$ cat config.mk
export PLATFORM = ihp-sg13g2
export DESIGN_NAME = parity_scan_engine
export DESIGN_NICKNAME = d
export VERILOG_FILES = /design/src/rtl/parity_scan_pkg.sv /design/src/rtl/parity_check_unit.sv /design/src/rtl/parity_scan_engine.sv
export SDC_FILE = /design/constraint.sdc
export NUM_CORES = 1
export LEC_CHECK = 0
export ABC_CLOCK_PERIOD_IN_PS = 2250
export BUFFER_PORTS_ARGS = -buffer_cell sg13g2_buf_2
export CORE_MARGIN = 20
export CORE_UTILIZATION = 28
export DETAILED_ROUTE_END_ITERATION = 10
export GPL_TIMING_DRIVEN = 1
export PLACE_DENSITY = 0.48
export SLEW_MARGIN = 20
export SYNTH_ARGS = -nofsm -noshare
export SYNTH_HDL_FRONTEND = slang
export SYNTH_HIERARCHICAL = 1
export SYNTH_SLANG_ARGS = --single-unit
export TNS_END_PERCENT = 100
$ cat constraint.sdc
create_clock -name clk -period 2.25 [get_ports clk]
set_input_delay 0.3375 -clock clk [delete_from_list [all_inputs] [get_ports clk]]
set_output_delay 0.3375 -clock clk [all_outputs]
set_load 0.005 [all_outputs]
$ cat src/rtl/parity_scan_pkg.sv
// Shared types and helpers for the parity scan engine.
//   state_t     : scan FSM states
//   clog2       : ceiling log2 for elaboration-time sizing
//   bank_w      : bank-select width, never narrower than 1 bit
//   parity_calc : XOR reduction of a data word with odd/even sense select
// Optional feature macro used elsewhere: PARITY_SCAN_STOP_ON_ERR_EN.
package parity_scan_pkg;

    typedef enum logic [1:0] {
        S_IDLE  = 2'd0,
        S_READ  = 2'd1,
        S_CHECK = 2'd2,
        S_DONE  = 2'd3
    } state_t;

    // Widest data word parity_calc accepts; callers zero-extend, which
    // leaves the XOR reduction unchanged.
    localparam int MAX_DATA_W = 1024;

    function automatic int clog2(input int value);
        int res;
        int v;
        res = 0;
        v   = value - 1;
        while (v > 0) begin
            res = res + 1;
            v   = v >> 1;
        end
        return res;
    endfunction

    // A single bank still gets a 1-bit select so the port never vanishes.
    function automatic int bank_w(input int num_banks);
        return (clog2(num_banks) < 1) ? 1 : clog2(num_banks);
    endfunction

    function automatic logic parity_calc(input logic [MAX_DATA_W-1:0] data,
                                         input logic                  odd);
        return (^data) ^ odd;
    endfunction

endpackage

$ cat src/rtl/parity_check_unit.sv
// Combinational parity checker.
//   data     : data word read from a bank
//   par      : stored parity bit for that word
//   mismatch : 1 when the stored bit disagrees with the recomputed parity
module parity_check_unit
    import parity_scan_pkg::*;
#(
    parameter int DATA_W     = 8,
    parameter bit PARITY_ODD = 1'b0
) (
    input  logic [DATA_W-1:0] data,
    input  logic              par,
    output logic              mismatch
);

    assign mismatch = (parity_calc(MAX_DATA_W'(data), PARITY_ODD) != par);

endmodule

$ cat src/rtl/parity_scan_engine.sv
// Sequential memory-integrity scanner over NUM_BANKS parity-protected banks.
// Each word takes two cycles: READ issues the strobe, CHECK evaluates the
// returned data/parity one cycle later.
// Ports:
//   clk, reset_n          : clock (rising edge), asynchronous active-low reset
//   start                 : one-cycle scan request, honoured only in IDLE
//   stop_on_err           : (only with PARITY_SCAN_STOP_ON_ERR_EN) end the
//                           scan at the first mismatch when high
//   mem_rd_en/bank/addr   : read request to the external banks
//   mem_rdata, mem_par    : read data and stored parity, 1 cycle after strobe
//   busy, done            : scan in progress / one-cycle end-of-scan pulse
//   match                 : result of the most recent check
//   err_count             : saturating mismatch count for the current scan
//   first_err_valid/_idx  : {bank,addr} of the first mismatch of the scan
// Macro: PARITY_SCAN_STOP_ON_ERR_EN adds stop_on_err and early termination.
module parity_scan_engine
    import parity_scan_pkg::*;
#(
    parameter int DATA_W     = 8,
    parameter int ADDR_W     = 3,
    parameter int NUM_BANKS  = 2,
    parameter int CNT_W      = 8,
    parameter bit PARITY_ODD = 1'b0,
    localparam int BANK_W    = bank_w(NUM_BANKS),
    localparam int IDX_W     = BANK_W + ADDR_W
) (
    input  logic              clk,
    input  logic              reset_n,
    input  logic              start,
`ifdef PARITY_SCAN_STOP_ON_ERR_EN
    input  logic              stop_on_err,
`endif
    output logic              mem_rd_en,
    output logic [BANK_W-1:0] mem_bank,
    output logic [ADDR_W-1:0] mem_addr,
    input  logic [DATA_W-1:0] mem_rdata,
    input  logic              mem_par,
    output logic              busy,
    output logic              done,
    output logic              match,
    output logic [CNT_W-1:0]  err_count,
    output logic              first_err_valid,
    output logic [IDX_W-1:0]  first_err_idx
);

    localparam logic [IDX_W-1:0] LAST_IDX = IDX_W'(NUM_BANKS * (2 ** ADDR_W) - 1);

    state_t             state_reg;
    logic [IDX_W-1:0]   idx_reg;
    logic               rd_en_reg;
    logic               busy_reg;
    logic               done_reg;
    logic               match_reg;
    logic [CNT_W-1:0]   err_count_reg;
    logic               first_valid_reg;
    logic [IDX_W-1:0]   first_idx_reg;

    logic mismatch;
    logic stop_now;
    logic last_word;

    parity_check_unit #(
        .DATA_W     (DATA_W),
        .PARITY_ODD (PARITY_ODD)
    ) u_check (
        .data     (mem_rdata),
        .par      (mem_par),
        .mismatch (mismatch)
    );

`ifdef PARITY_SCAN_STOP_ON_ERR_EN
    assign stop_now = stop_on_err & mismatch;
`else
    assign stop_now = 1'b0;
`endif

    // The scan ends on this compare, so idx never wraps within a scan.
    assign last_word = (idx_reg == LAST_IDX);

    always_ff @(posedge clk or negedge reset_n) begin
        if (!reset_n) begin
            state_reg       <= S_IDLE;
            idx_reg         <= '0;
            rd_en_reg       <= 1'b0;
            busy_reg        <= 1'b0;
            done_reg        <= 1'b0;
            match_reg       <= 1'b1;
            err_count_reg   <= '0;
            first_valid_reg <= 1'b0;
            first_idx_reg   <= '0;
        end else begin
            done_reg <= 1'b0;
            case (state_reg)
                S_IDLE: begin
                    if (start) begin
                        state_reg       <= S_READ;
                        idx_reg         <= '0;
                        err_count_reg   <= '0;
                        first_valid_reg <= 1'b0;
                        first_idx_reg   <= '0;
                        busy_reg        <= 1'b1;
                        rd_en_reg       <= 1'b1;
                    end
                end
                S_READ: begin
                    state_reg <= S_CHECK;
                    rd_en_reg <= 1'b0;
                end
                S_CHECK: begin
                    match_reg <= ~mismatch;
                    if (mismatch) begin
                        if (err_count_reg != {CNT_W{1'b1}}) begin
                            err_count_reg <= err_count_reg + CNT_W'(1);
                        end
                        if (!first_valid_reg) begin
                            first_valid_reg <= 1'b1;
                            first_idx_reg   <= idx_reg;
                        end
                    end
                    if (last_word || stop_now) begin
                        state_reg <= S_DONE;
                        busy_reg  <= 1'b0;
                        done_reg  <= 1'b1;
                    end else begin
                        idx_reg   <= idx_reg + IDX_W'(1);
                        state_reg <= S_READ;
                        rd_en_reg <= 1'b1;
                    end
                end
                S_DONE: begin
                    state_reg <= S_IDLE;
                end
                default: begin
                    state_reg <= S_IDLE;
                end
            endcase
        end
    end

    assign mem_rd_en       = rd_en_reg;
    assign mem_bank        = idx_reg[IDX_W-1 -: BANK_W];
    assign mem_addr        = idx_reg[ADDR_W-1:0];
    assign busy            = busy_reg;
    assign done            = done_reg;
    assign match           = match_reg;
    assign err_count       = err_count_reg;
    assign first_err_valid = first_valid_reg;
    assign first_err_idx   = first_idx_reg;

endmodule

Word-level counts from Yosys, hierarchy flattened
Index checks and enable logic that the tools add are counted.
{"block": "totals", "regBits": 23, "out_inout_bits": 21}
{"block": "classes", "add_sub_neg": 2, "eq_ne": 12, "muxes": 23, "n_bitwise": 1, "reduce_logical": 10}
{"operator": "$reduce_xor A1024 Y1", "n": 1}
{"operator": "$mux W8", "n": 3}
{"operator": "$mux W4", "n": 4}
{"operator": "$pmux W4 S2", "n": 2}
{"operator": "$pmux W8 S2", "n": 1}
{"operator": "$ne A2 B2 Y1 const B", "n": 6}
{"operator": "$reduce_and A3 Y1", "n": 4}
{"operator": "$add A8 B1 Y8 const B", "n": 1}
{"operator": "$ne A8 B8 Y1 const B", "n": 1}
{"operator": "$pmux W2 S4", "n": 1}
{"operator": "$reduce_and A4 Y1", "n": 2}
{"operator": "$mux W1", "n": 7}
{"operator": "$add A4 B1 Y4 const B", "n": 1}
{"operator": "$eq A2 B2 Y1 const B", "n": 2}
{"operator": "$eq A4 B4 Y1 const B", "n": 1}
{"operator": "$mux W2", "n": 2}
{"operator": "$pmux W1 S2", "n": 2}
{"operator": "$pmux W1 S3", "n": 1}
{"operator": "$reduce_bool A3 Y1", "n": 1}
{"operator": "$eq A2 B1 Y1 const B", "n": 1}
{"operator": "$logic_not A2 Y1", "n": 1}
{"operator": "$reduce_bool A2 Y1", "n": 1}
{"operator": "$ne A1 B1 Y1", "n": 1}
{"operator": "$not A1 Y1", "n": 1}

Depth between registers and ports, before layout
Gate-level depths: netlist (run 1).
{"block": "logic_depth", "word_depth": 4, "ltp_mapped": 8, "ltp_nobuf": 8}

Modules after synthesis
The synthesis (run 1) kept the hierarchy.
{"mod": "parity_scan_engine", "n_inst": 1, "cells_each": 116, "area_each_um2": 1995.6, "seq_area_each_um2": 1126.7}
{"mod": "parity_check_unit", "n_inst": 1, "cells_each": 8, "area_each_um2": 116.1, "seq_area_each_um2": 0.0}

Worst setup path after synthesis (run 1)
No wires, ideal clock.
{"block": "synth_timing", "kind": "input to register", "startpoint": "in mem_rdata[6]", "endpoint": "reg first_idx_reg[0] (netlist: first_err_idx[0])", "setup_time_ns": 0.117, "arrival_time_ns": 1.295, "required_time_ns": 2.133, "slack_ns": 0.839, "cell_stages": 8, "path_cell_list": "xnor2_1 xnor2_1 xnor2_1 xnor2_1 nand3b_1 nor2_1 a22oi_1 inv_1"}
{"block": "synth_between", "elab_chain_len": 4}
{"item": "start, declared", "line_no": "parity_scan_engine.sv:36", "text": "input logic [DATA_W-1:0] mem_rdata,"}
{"item": "$reduce_xor A1024 Y1", "line_no": "parity_scan_pkg.sv:39", "text": "return (^data) ^ odd;"}
{"item": "$ne A1 B1 Y1", "line_no": "parity_check_unit.sv:16", "text": "assign mismatch = (parity_calc(MAX_DATA_W'(data), PARITY_ODD) != par);"}
{"item": "net mismatch", "line_no": "parity_scan_engine.sv:58", "text": "logic mismatch;"}
{"item": "$ne A2 B2 Y1 (no line)"}
{"item": "$reduce_and A4 Y1 (no line)"}
{"item": "end signal, assigned", "line_no": "parity_scan_engine.sv:117", "text": "first_idx_reg <= idx_reg;"}
{"item": "end, declared", "line_no": "parity_scan_engine.sv:56", "text": "logic [IDX_W-1:0] first_idx_reg;"}
The timed path passes the listed nets, and every way through them passes these cells.
A chain may end at the register's enable or synchronous reset.

Worst setup path after layout (run 1)
{"block": "layout_timing", "startpoint": "in mem_rdata[6]", "endpoint": "reg first_idx_reg[3] (netlist: first_err_idx[3])"}
The elaborated chain is that of the path after synthesis.

==> impl_metrics.py, run 1 <==
metrics = {
    "clock_network": {
        "clockBufferDepth": 2,
        "root_buffer": "buf_4",
        "post-cts-setup-buffers": 0,
        "cts.htree.levels": 2,
        "cts-buffers-inserted": 5,
        "cts_sinks": 23,
        "clk_pin_slew_ns": 0.04,
        "cts_tree": "built",
        "cts_resized": 0,
        "hold_buffers": 0,
        "insertion_delay_ns": 0.19,
    },
    "detailed_routing": {
        "wl_um": 4110,
        "vias": 1026,
        "wl_per_cell_um": 24.8,
        "detail-route-antenna-nets": 0,
        "firstDrtPassIters": 4,
        "viasPerCell": 6.18,
        "remaining_drc_errors": 0,
        "drt_first_iter_violations": 81,
    },
    "placed_design": {
        "dp_hpwl_um": 3350,
        "place.gp.congestion": 0.502,
        "dpl.cell_count": 160,
        "port_buffers": 32,
    },
    "power": {
        "swShare_pct": 26.8,
        "power_frac_comb_pct": 27.4,
        "seq_power_share_pct": 59.7,
        "peakVddDrop_v": 0.00164,
        "pwr_density_cell_nw_per_um2": 524,
        "clkPwrFrac_pct": 12.9,
        "total_leakage_power_nw": 298,
        "p_sw_w": 0.000351,
        "intPower_w": 0.000956,
    },
    "sta": {
        "fin_worst_skew_ns": 0.00351,
        "relSlewSlack_pct": 88.7,
        "worstMarginPinSlew_ns": 0.284,
        "period_needed_ns": 1.59,
        "setup_viol_count_final": 0,
        "clock.fmax_mhz": 629,
        "drv_fanout": 0,
        "hold_violations": 0,
        "finalMaxSlewViolations": 0,
        "tns_ns": 0,
        "rsz0062_at_grt": "false",
        "fin_crit_sh_pct": 70.7,
    },
    "synthesis": {
        "synthTopCellsByArea": "dfrbpq_1 (53%), xnor2_1 (4.1%), nand3_1 (3.9%)",
        "ys_warn_count": 4,
        "synth_fp_nets": 136,
        "ys_seq_area_share_pct": 53.4,
        "yosysMostFrequentCell": "dfrbpq_1",
        "synth_area_per_cell_um2": 17.0,
        "netlist_area_um2": 2110,
        "synth_top_area_share_pct": 53.4,
        "yosysUniqueCellTypes": 25,
        "synth_commonest_cells": "dfrbpq_1 (23), inv_1 (14), nand3_1 (9), o21ai_1 (9)",
        "synth_top_area_cell": "dfrbpq_1",
        "yosys_register_bits": 23,
        "ys.flop_type": "dfrbpq_1",
        "synth_cells": 124,
    },
    "worst_setup_path": {
        "cp.arrival_ns": 1.66,
        "cp_max_fo": 6,
        "critPathLaunchType": "primary input",
        "cp.required_ns": 2.33,
        "crit_path_end_kind": "register",
        "critical_path_class": "in2reg",
    },
    "cells_and_area": {
        "drive_gt1_share_pct": 23.5,
        "syn_to_final_growth_pct": 18.0,
        "nNetsFinal": 179,
        "n_antenna_cell": 0,
        "largest_reg_flops": 8,
        "fin_cells": 166,
    },
    "floorplan": {
        "die_area_um2": 16100,
        "start_util_pct": 29.4,
        "tap_cells": 0,
        "num_rows": 22,
        "pin_count": 33,
        "die_h_um": 127,
        "core_um2": 7190,
        "die_x_um": 127,
    },
    "global_route": {
        "grt_max_degree": 9,
        "grt_pass1_wl_um": 6610,
        "antenna_found_initial": 0,
        "overflow": 0,
        "gr-usage-all-layers_pct": 3.75,
        "grt_pass1_vias": 1067,
    },
    "worst_hold_path": {
        "hp-class": "reg2reg",
    },
    "run": {
        "cap_violations": 0,
    },
    "status": {
        "status": "finished, final reports clean",
    },
}
[kinds of logic (layout without fill, tap and decap cells)]
kind of cell           count (synthesis)  in the layout  share of synthesized area (%)
flip-flops                            23             23                           53.4
AND/OR/NAND/NOR                       46             46                           20.4
XOR/XNOR                               8              8                           5.50
buffers and inverters                 15             57                           4.73
multiplexers                           1              1                          0.859
AO/OA/AOI/OAI                         31             31                           15.2
[power groups by stage]
stage / logic [W] / registers, W / clock network [W]
2_1_floorplan: 0.000237 / 0.000772 / 0
3_3_place_gp: 0.000364 / 0.000787 / 0
3_5_place_dp: 0.000364 / 0.000788 / 0
4_1_cts: 0.000366 / 0.000781 / 0.000172
5_1_grt: 0.000406 / 0.000793 / 0.000187
6_report: 0.000358 / 0.000780 / 0.000169
[critical path, stage by stage]
cell      delay (ns)
buf_2           0.06
xnor2_1         0.09
xnor2_1         0.11
xnor2_1         0.11
xnor2_1         0.26
nand3b_1        0.30
nor2_1          0.23
a22oi_1         0.12
inv_1           0.04
[routing by layer]
layer | wire length, um | GRT usage [%] | vias to the layer above
Metal2 | 2340 | 10.4 | 475
Metal4 | 75 | 0 | 0
Metal5 | 0 | 0 | -
Metal3 | 1700 | 5.30 | 19
Metal1 | - | - | 532
[cell usage in the layout, fill, tap and decap left out, drive strengths merged, types with 2 or more instances in the layout]
cell	count
a22oi	7
nor2	8
nor2b	2
xnor2	6
nor3	2
and4	2
nand4	3
nand2b	7
a21oi	9
nand3b	3
a21o	6
o21ai	9
and2	2
nand2	5
dfrbpq	23
buf	42
inv	15
xor2	2
nand3	9
[path summary, 6_finish.rpt]
| kind | from | end | slack [ns] | depth (start not counted) |
|---|---|---|---|---|
| worst max register to register | state_reg[1]$_DFFE_PN0P_ | mem_rd_en$_DFFE_PN0P_ | 1.09 | 5 |
| worst max-delay path | mem_rdata[6] | first_err_idx[3]$_DFFE_PN0P_ | 0.66 | 9 |
| min in group asynchronous | reset_n | first_err_idx[0]$_DFFE_PN0P_ | 0.34 | 1 |
| worst min-delay path | first_err_idx[3]$_DFFE_PN0P_ | first_err_idx[3]$_DFFE_PN0P_ | 0.30 | 2 |
| max in group asynchronous | reset_n | err_count[5]$_DFFE_PN0P_ | 1.45 | 3 |
| worst min register to register | first_err_idx[3]$_DFFE_PN0P_ | first_err_idx[3]$_DFFE_PN0P_ | 0.30 | 2 |
[stage by stage]
stage	instance area, um^2	worst slack, ns	total power (W)	util, %	hold WS (ns)
floorplan	2110	0.839	0.00101	-	0.286
global placement	2410	0.497	0.00115	33.6	0.289
detailed placement	2410	0.448	0.00115	33.6	0.294
CTS	2490	0.644	0.00132	34.7	0.307
global route	2490	0.479	0.00139	34.7	0.318
finish	2490	0.660	0.00131	34.7	0.304
[area by class of cell]
| cell class | instances | area (um^2) |
|---|---|---|
| repair buffers | 37 | 327 |
| multi-input cells | 86 | 885 |
| clock buffers | 5 | 72.6 |
| inverters | 14 | 76.2 |
| clock inverters | 1 | 5.44 |
| fillers | 493 | 4690 |
| flip-flops and latches | 23 | 1130 |
Power figures use the tool's default switching activity.
==> inputs of run 2 (changes only) <==
--- a/config.mk
+++ b/config.mk
@@ -5,13 +5,13 @@
 export SDC_FILE = /design/constraint.sdc
 export NUM_CORES = 1
 export LEC_CHECK = 0
-export ABC_CLOCK_PERIOD_IN_PS = 2250
+export ABC_CLOCK_PERIOD_IN_PS = 1400
 export BUFFER_PORTS_ARGS = -buffer_cell sg13g2_buf_2
 export CORE_MARGIN = 20
 export CORE_UTILIZATION = 28
 export DETAILED_ROUTE_END_ITERATION = 10
 export GPL_TIMING_DRIVEN = 1
-export PLACE_DENSITY = 0.48
+export PLACE_DENSITY = 0.5
 export SLEW_MARGIN = 20
 export SYNTH_ARGS = -nofsm -noshare
 export SYNTH_HDL_FRONTEND = slang
==> constraint.sdc (replaced) <==
create_clock -name clk -period 1.4 [get_ports clk]
set_input_delay 0.21 -clock clk [delete_from_list [all_inputs] [get_ports clk]]
set_output_delay 0.21 -clock clk [all_outputs]
set_load 0.005 [all_outputs]
==> impl_metrics.py, run 2 (synthesized netlist as in run 1, its figures left out) <==
metrics = {
    "status": {
        "status": "finished, final reports clean",
    },
    "clock_network": {
        "cts_tree": "built",
        "cts_resized": 0,
        "cts.htree.levels": 2,
        "cts-buffers-inserted": 5,
        "cts_sinks": 23,
        "insertion_delay_ns": 0.19,
        "root_buffer": "buf_4",
        "hold_buffers": 0,
        "post-cts-setup-buffers": 0,
        "clk_pin_slew_ns": 0.04,
        "clockBufferDepth": 2,
    },
    "worst_setup_path": {
        "cp.arrival_ns": 1.28,
        "max_stage_delay_ns": 0.20,
        "worst-path-buf-inv": 2,
        "cp.required_ns": 1.48,
        "path_cells": "buf_2 > xnor2_1 > xnor2_1 > xnor2_1 > xnor2_1 > nand3b_1 > nor2_1 > a22oi_1 > inv_1",
        "cp_top_family": "XOR/XNOR gates",
        "crit_path_end_kind": "register",
        "cp_max_fo": 5,
        "slowest_stage": "nor2_1",
        "path_common_cell": "xnor2_1",
        "critPathLaunchType": "primary input",
        "critical_path_class": "in2reg",
    },
    "placed_design": {
        "dp_hpwl_um": 3540,
        "port_buffers": 32,
        "place_ws_ns": 0.000105,
        "place.gp.congestion": 0.496,
        "place_area_um2": 2450,
    },
    "detailed_routing": {
        "wl_metal2_um": 2470,
        "remaining_drc_errors": 0,
        "viasPerCell": 5.93,
        "wl_um": 4480,
        "wl_metal4_um": 100,
        "detail-route-antenna-nets": 0,
        "firstDrtPassIters": 4,
        "wl_metal3_um": 1910,
        "vias": 1014,
        "drt_first_iter_violations": 39,
        "wl_per_cell_um": 26.2,
    },
    "sta": {
        "fin_crit_sh_pct": 85.6,
        "relSlewSlack_pct": 88.5,
        "finalMaxSlewViolations": 0,
        "rsz0062_at_grt": "false",
        "fin_worst_skew_ns": 0.00224,
        "drv_fanout": 0,
        "fin_ws_ns": 0.202,
        "tns_ns": 0,
        "worstMarginPinSlew_ns": 0.288,
        "clock.fmax_mhz": 834,
        "hold_slack_ns": 0.202,
        "period_needed_ns": 1.20,
        "hold_violations": 0,
        "setup_viol_count_final": 0,
    },
    "floorplan": {
        "die_area_um2": 16100,
        "die_x_um": 127,
        "pin_count": 33,
        "start_util_pct": 29.4,
        "tap_cells": 0,
        "die_h_um": 127,
        "num_rows": 22,
        "core_um2": 7190,
    },
    "cells_and_area": {
        "drive_gt1_share_pct": 22.8,
        "n_antenna_cell": 0,
        "syn_to_final_growth_pct": 19.8,
        "nNetsFinal": 184,
        "largest_reg_flops": 8,
        "final_common_cell": "buf_2",
        "fin_util_pct": 35.2,
        "most-common-layout-cells": "buf_2 (32), dfrbpq_1 (23), inv_1 (15)",
        "final_cell_area_um2": 2530,
    },
    "global_route": {
        "metal3_usage_pct": 6.04,
        "top_usage_layer": "Metal2",
        "grt_util_metal2_pct": 9.73,
        "antenna_found_initial": 0,
        "grt_pass1_wl_um": 6620,
        "grt_max_degree": 9,
        "grt_pass1_vias": 1006,
        "gr-usage-all-layers_pct": 3.85,
        "overflow": 0,
        "use_metal4_pct": 0.119,
    },
    "power": {
        "pwr_density_cell_nw_per_um2": 849,
        "total_leakage_power_nw": 296,
        "peakVddDrop_v": 0.00398,
    },
    "run": {
        "cap_violations": 0,
    },
    "worst_hold_path": {
        "hp-class": "in2async",
    },
}
run 2: changes by cell type in the layout (fill, tap and decap cells not counted), sizes merged:
| cell | change |
|---|---|
| buf | +5 |
run 2: metal layers:
metal   share of wire (%)  up-vias
Metal1                  -      542
Metal2                 55      449
Metal3                 43       23
Metal4                2.2        0
Metal5                  0        -
run 2: final cells by class:
class	instances	area, um^2
clock buffers	5	72.6
multi-input cells	86	885
clock inverters	1	5.44
repair buffers	42	363
inverters	14	76.2
fillers	492	4660
flip-flops and latches	23	1130
run 2: final timing paths:
check                                             start                           end  slack (ns)  cells past startpoint
max                                        mem_rdata[6]  first_err_idx[0]$_DFFE_PN0P_        0.20                      9
min                                             reset_n  first_err_idx[2]$_DFFE_PN0P_        0.20                      1
max reg2reg                    err_count[0]$_DFFE_PN0P_      err_count[7]$_DFFE_PN0P_        0.31                      4
min reg2reg                first_err_idx[1]$_DFFE_PN0P_  first_err_idx[1]$_DFFE_PN0P_        0.31                      2
max in group asynchronous                       reset_n      err_count[4]$_DFFE_PN0P_        0.89                      2
min in group clk           first_err_idx[1]$_DFFE_PN0P_  first_err_idx[1]$_DFFE_PN0P_        0.31                      2
run 2: power breakdown:
group | internal, W | switching (W)
registers | 0.00113 | 0.000115
logic | 0.000288 | 0.000332
clock network | 0.000134 | 0.000144
run 2: per-stage QoR:
stage / instances / total power, W
after global placement: 165 / 0.00188
after CTS: 171 / 0.00218
after floorplan: 124 / 0.00162
after global routing: 171 / 0.00228
after detailed placement: 165 / 0.00190
final: 171 / 0.00215
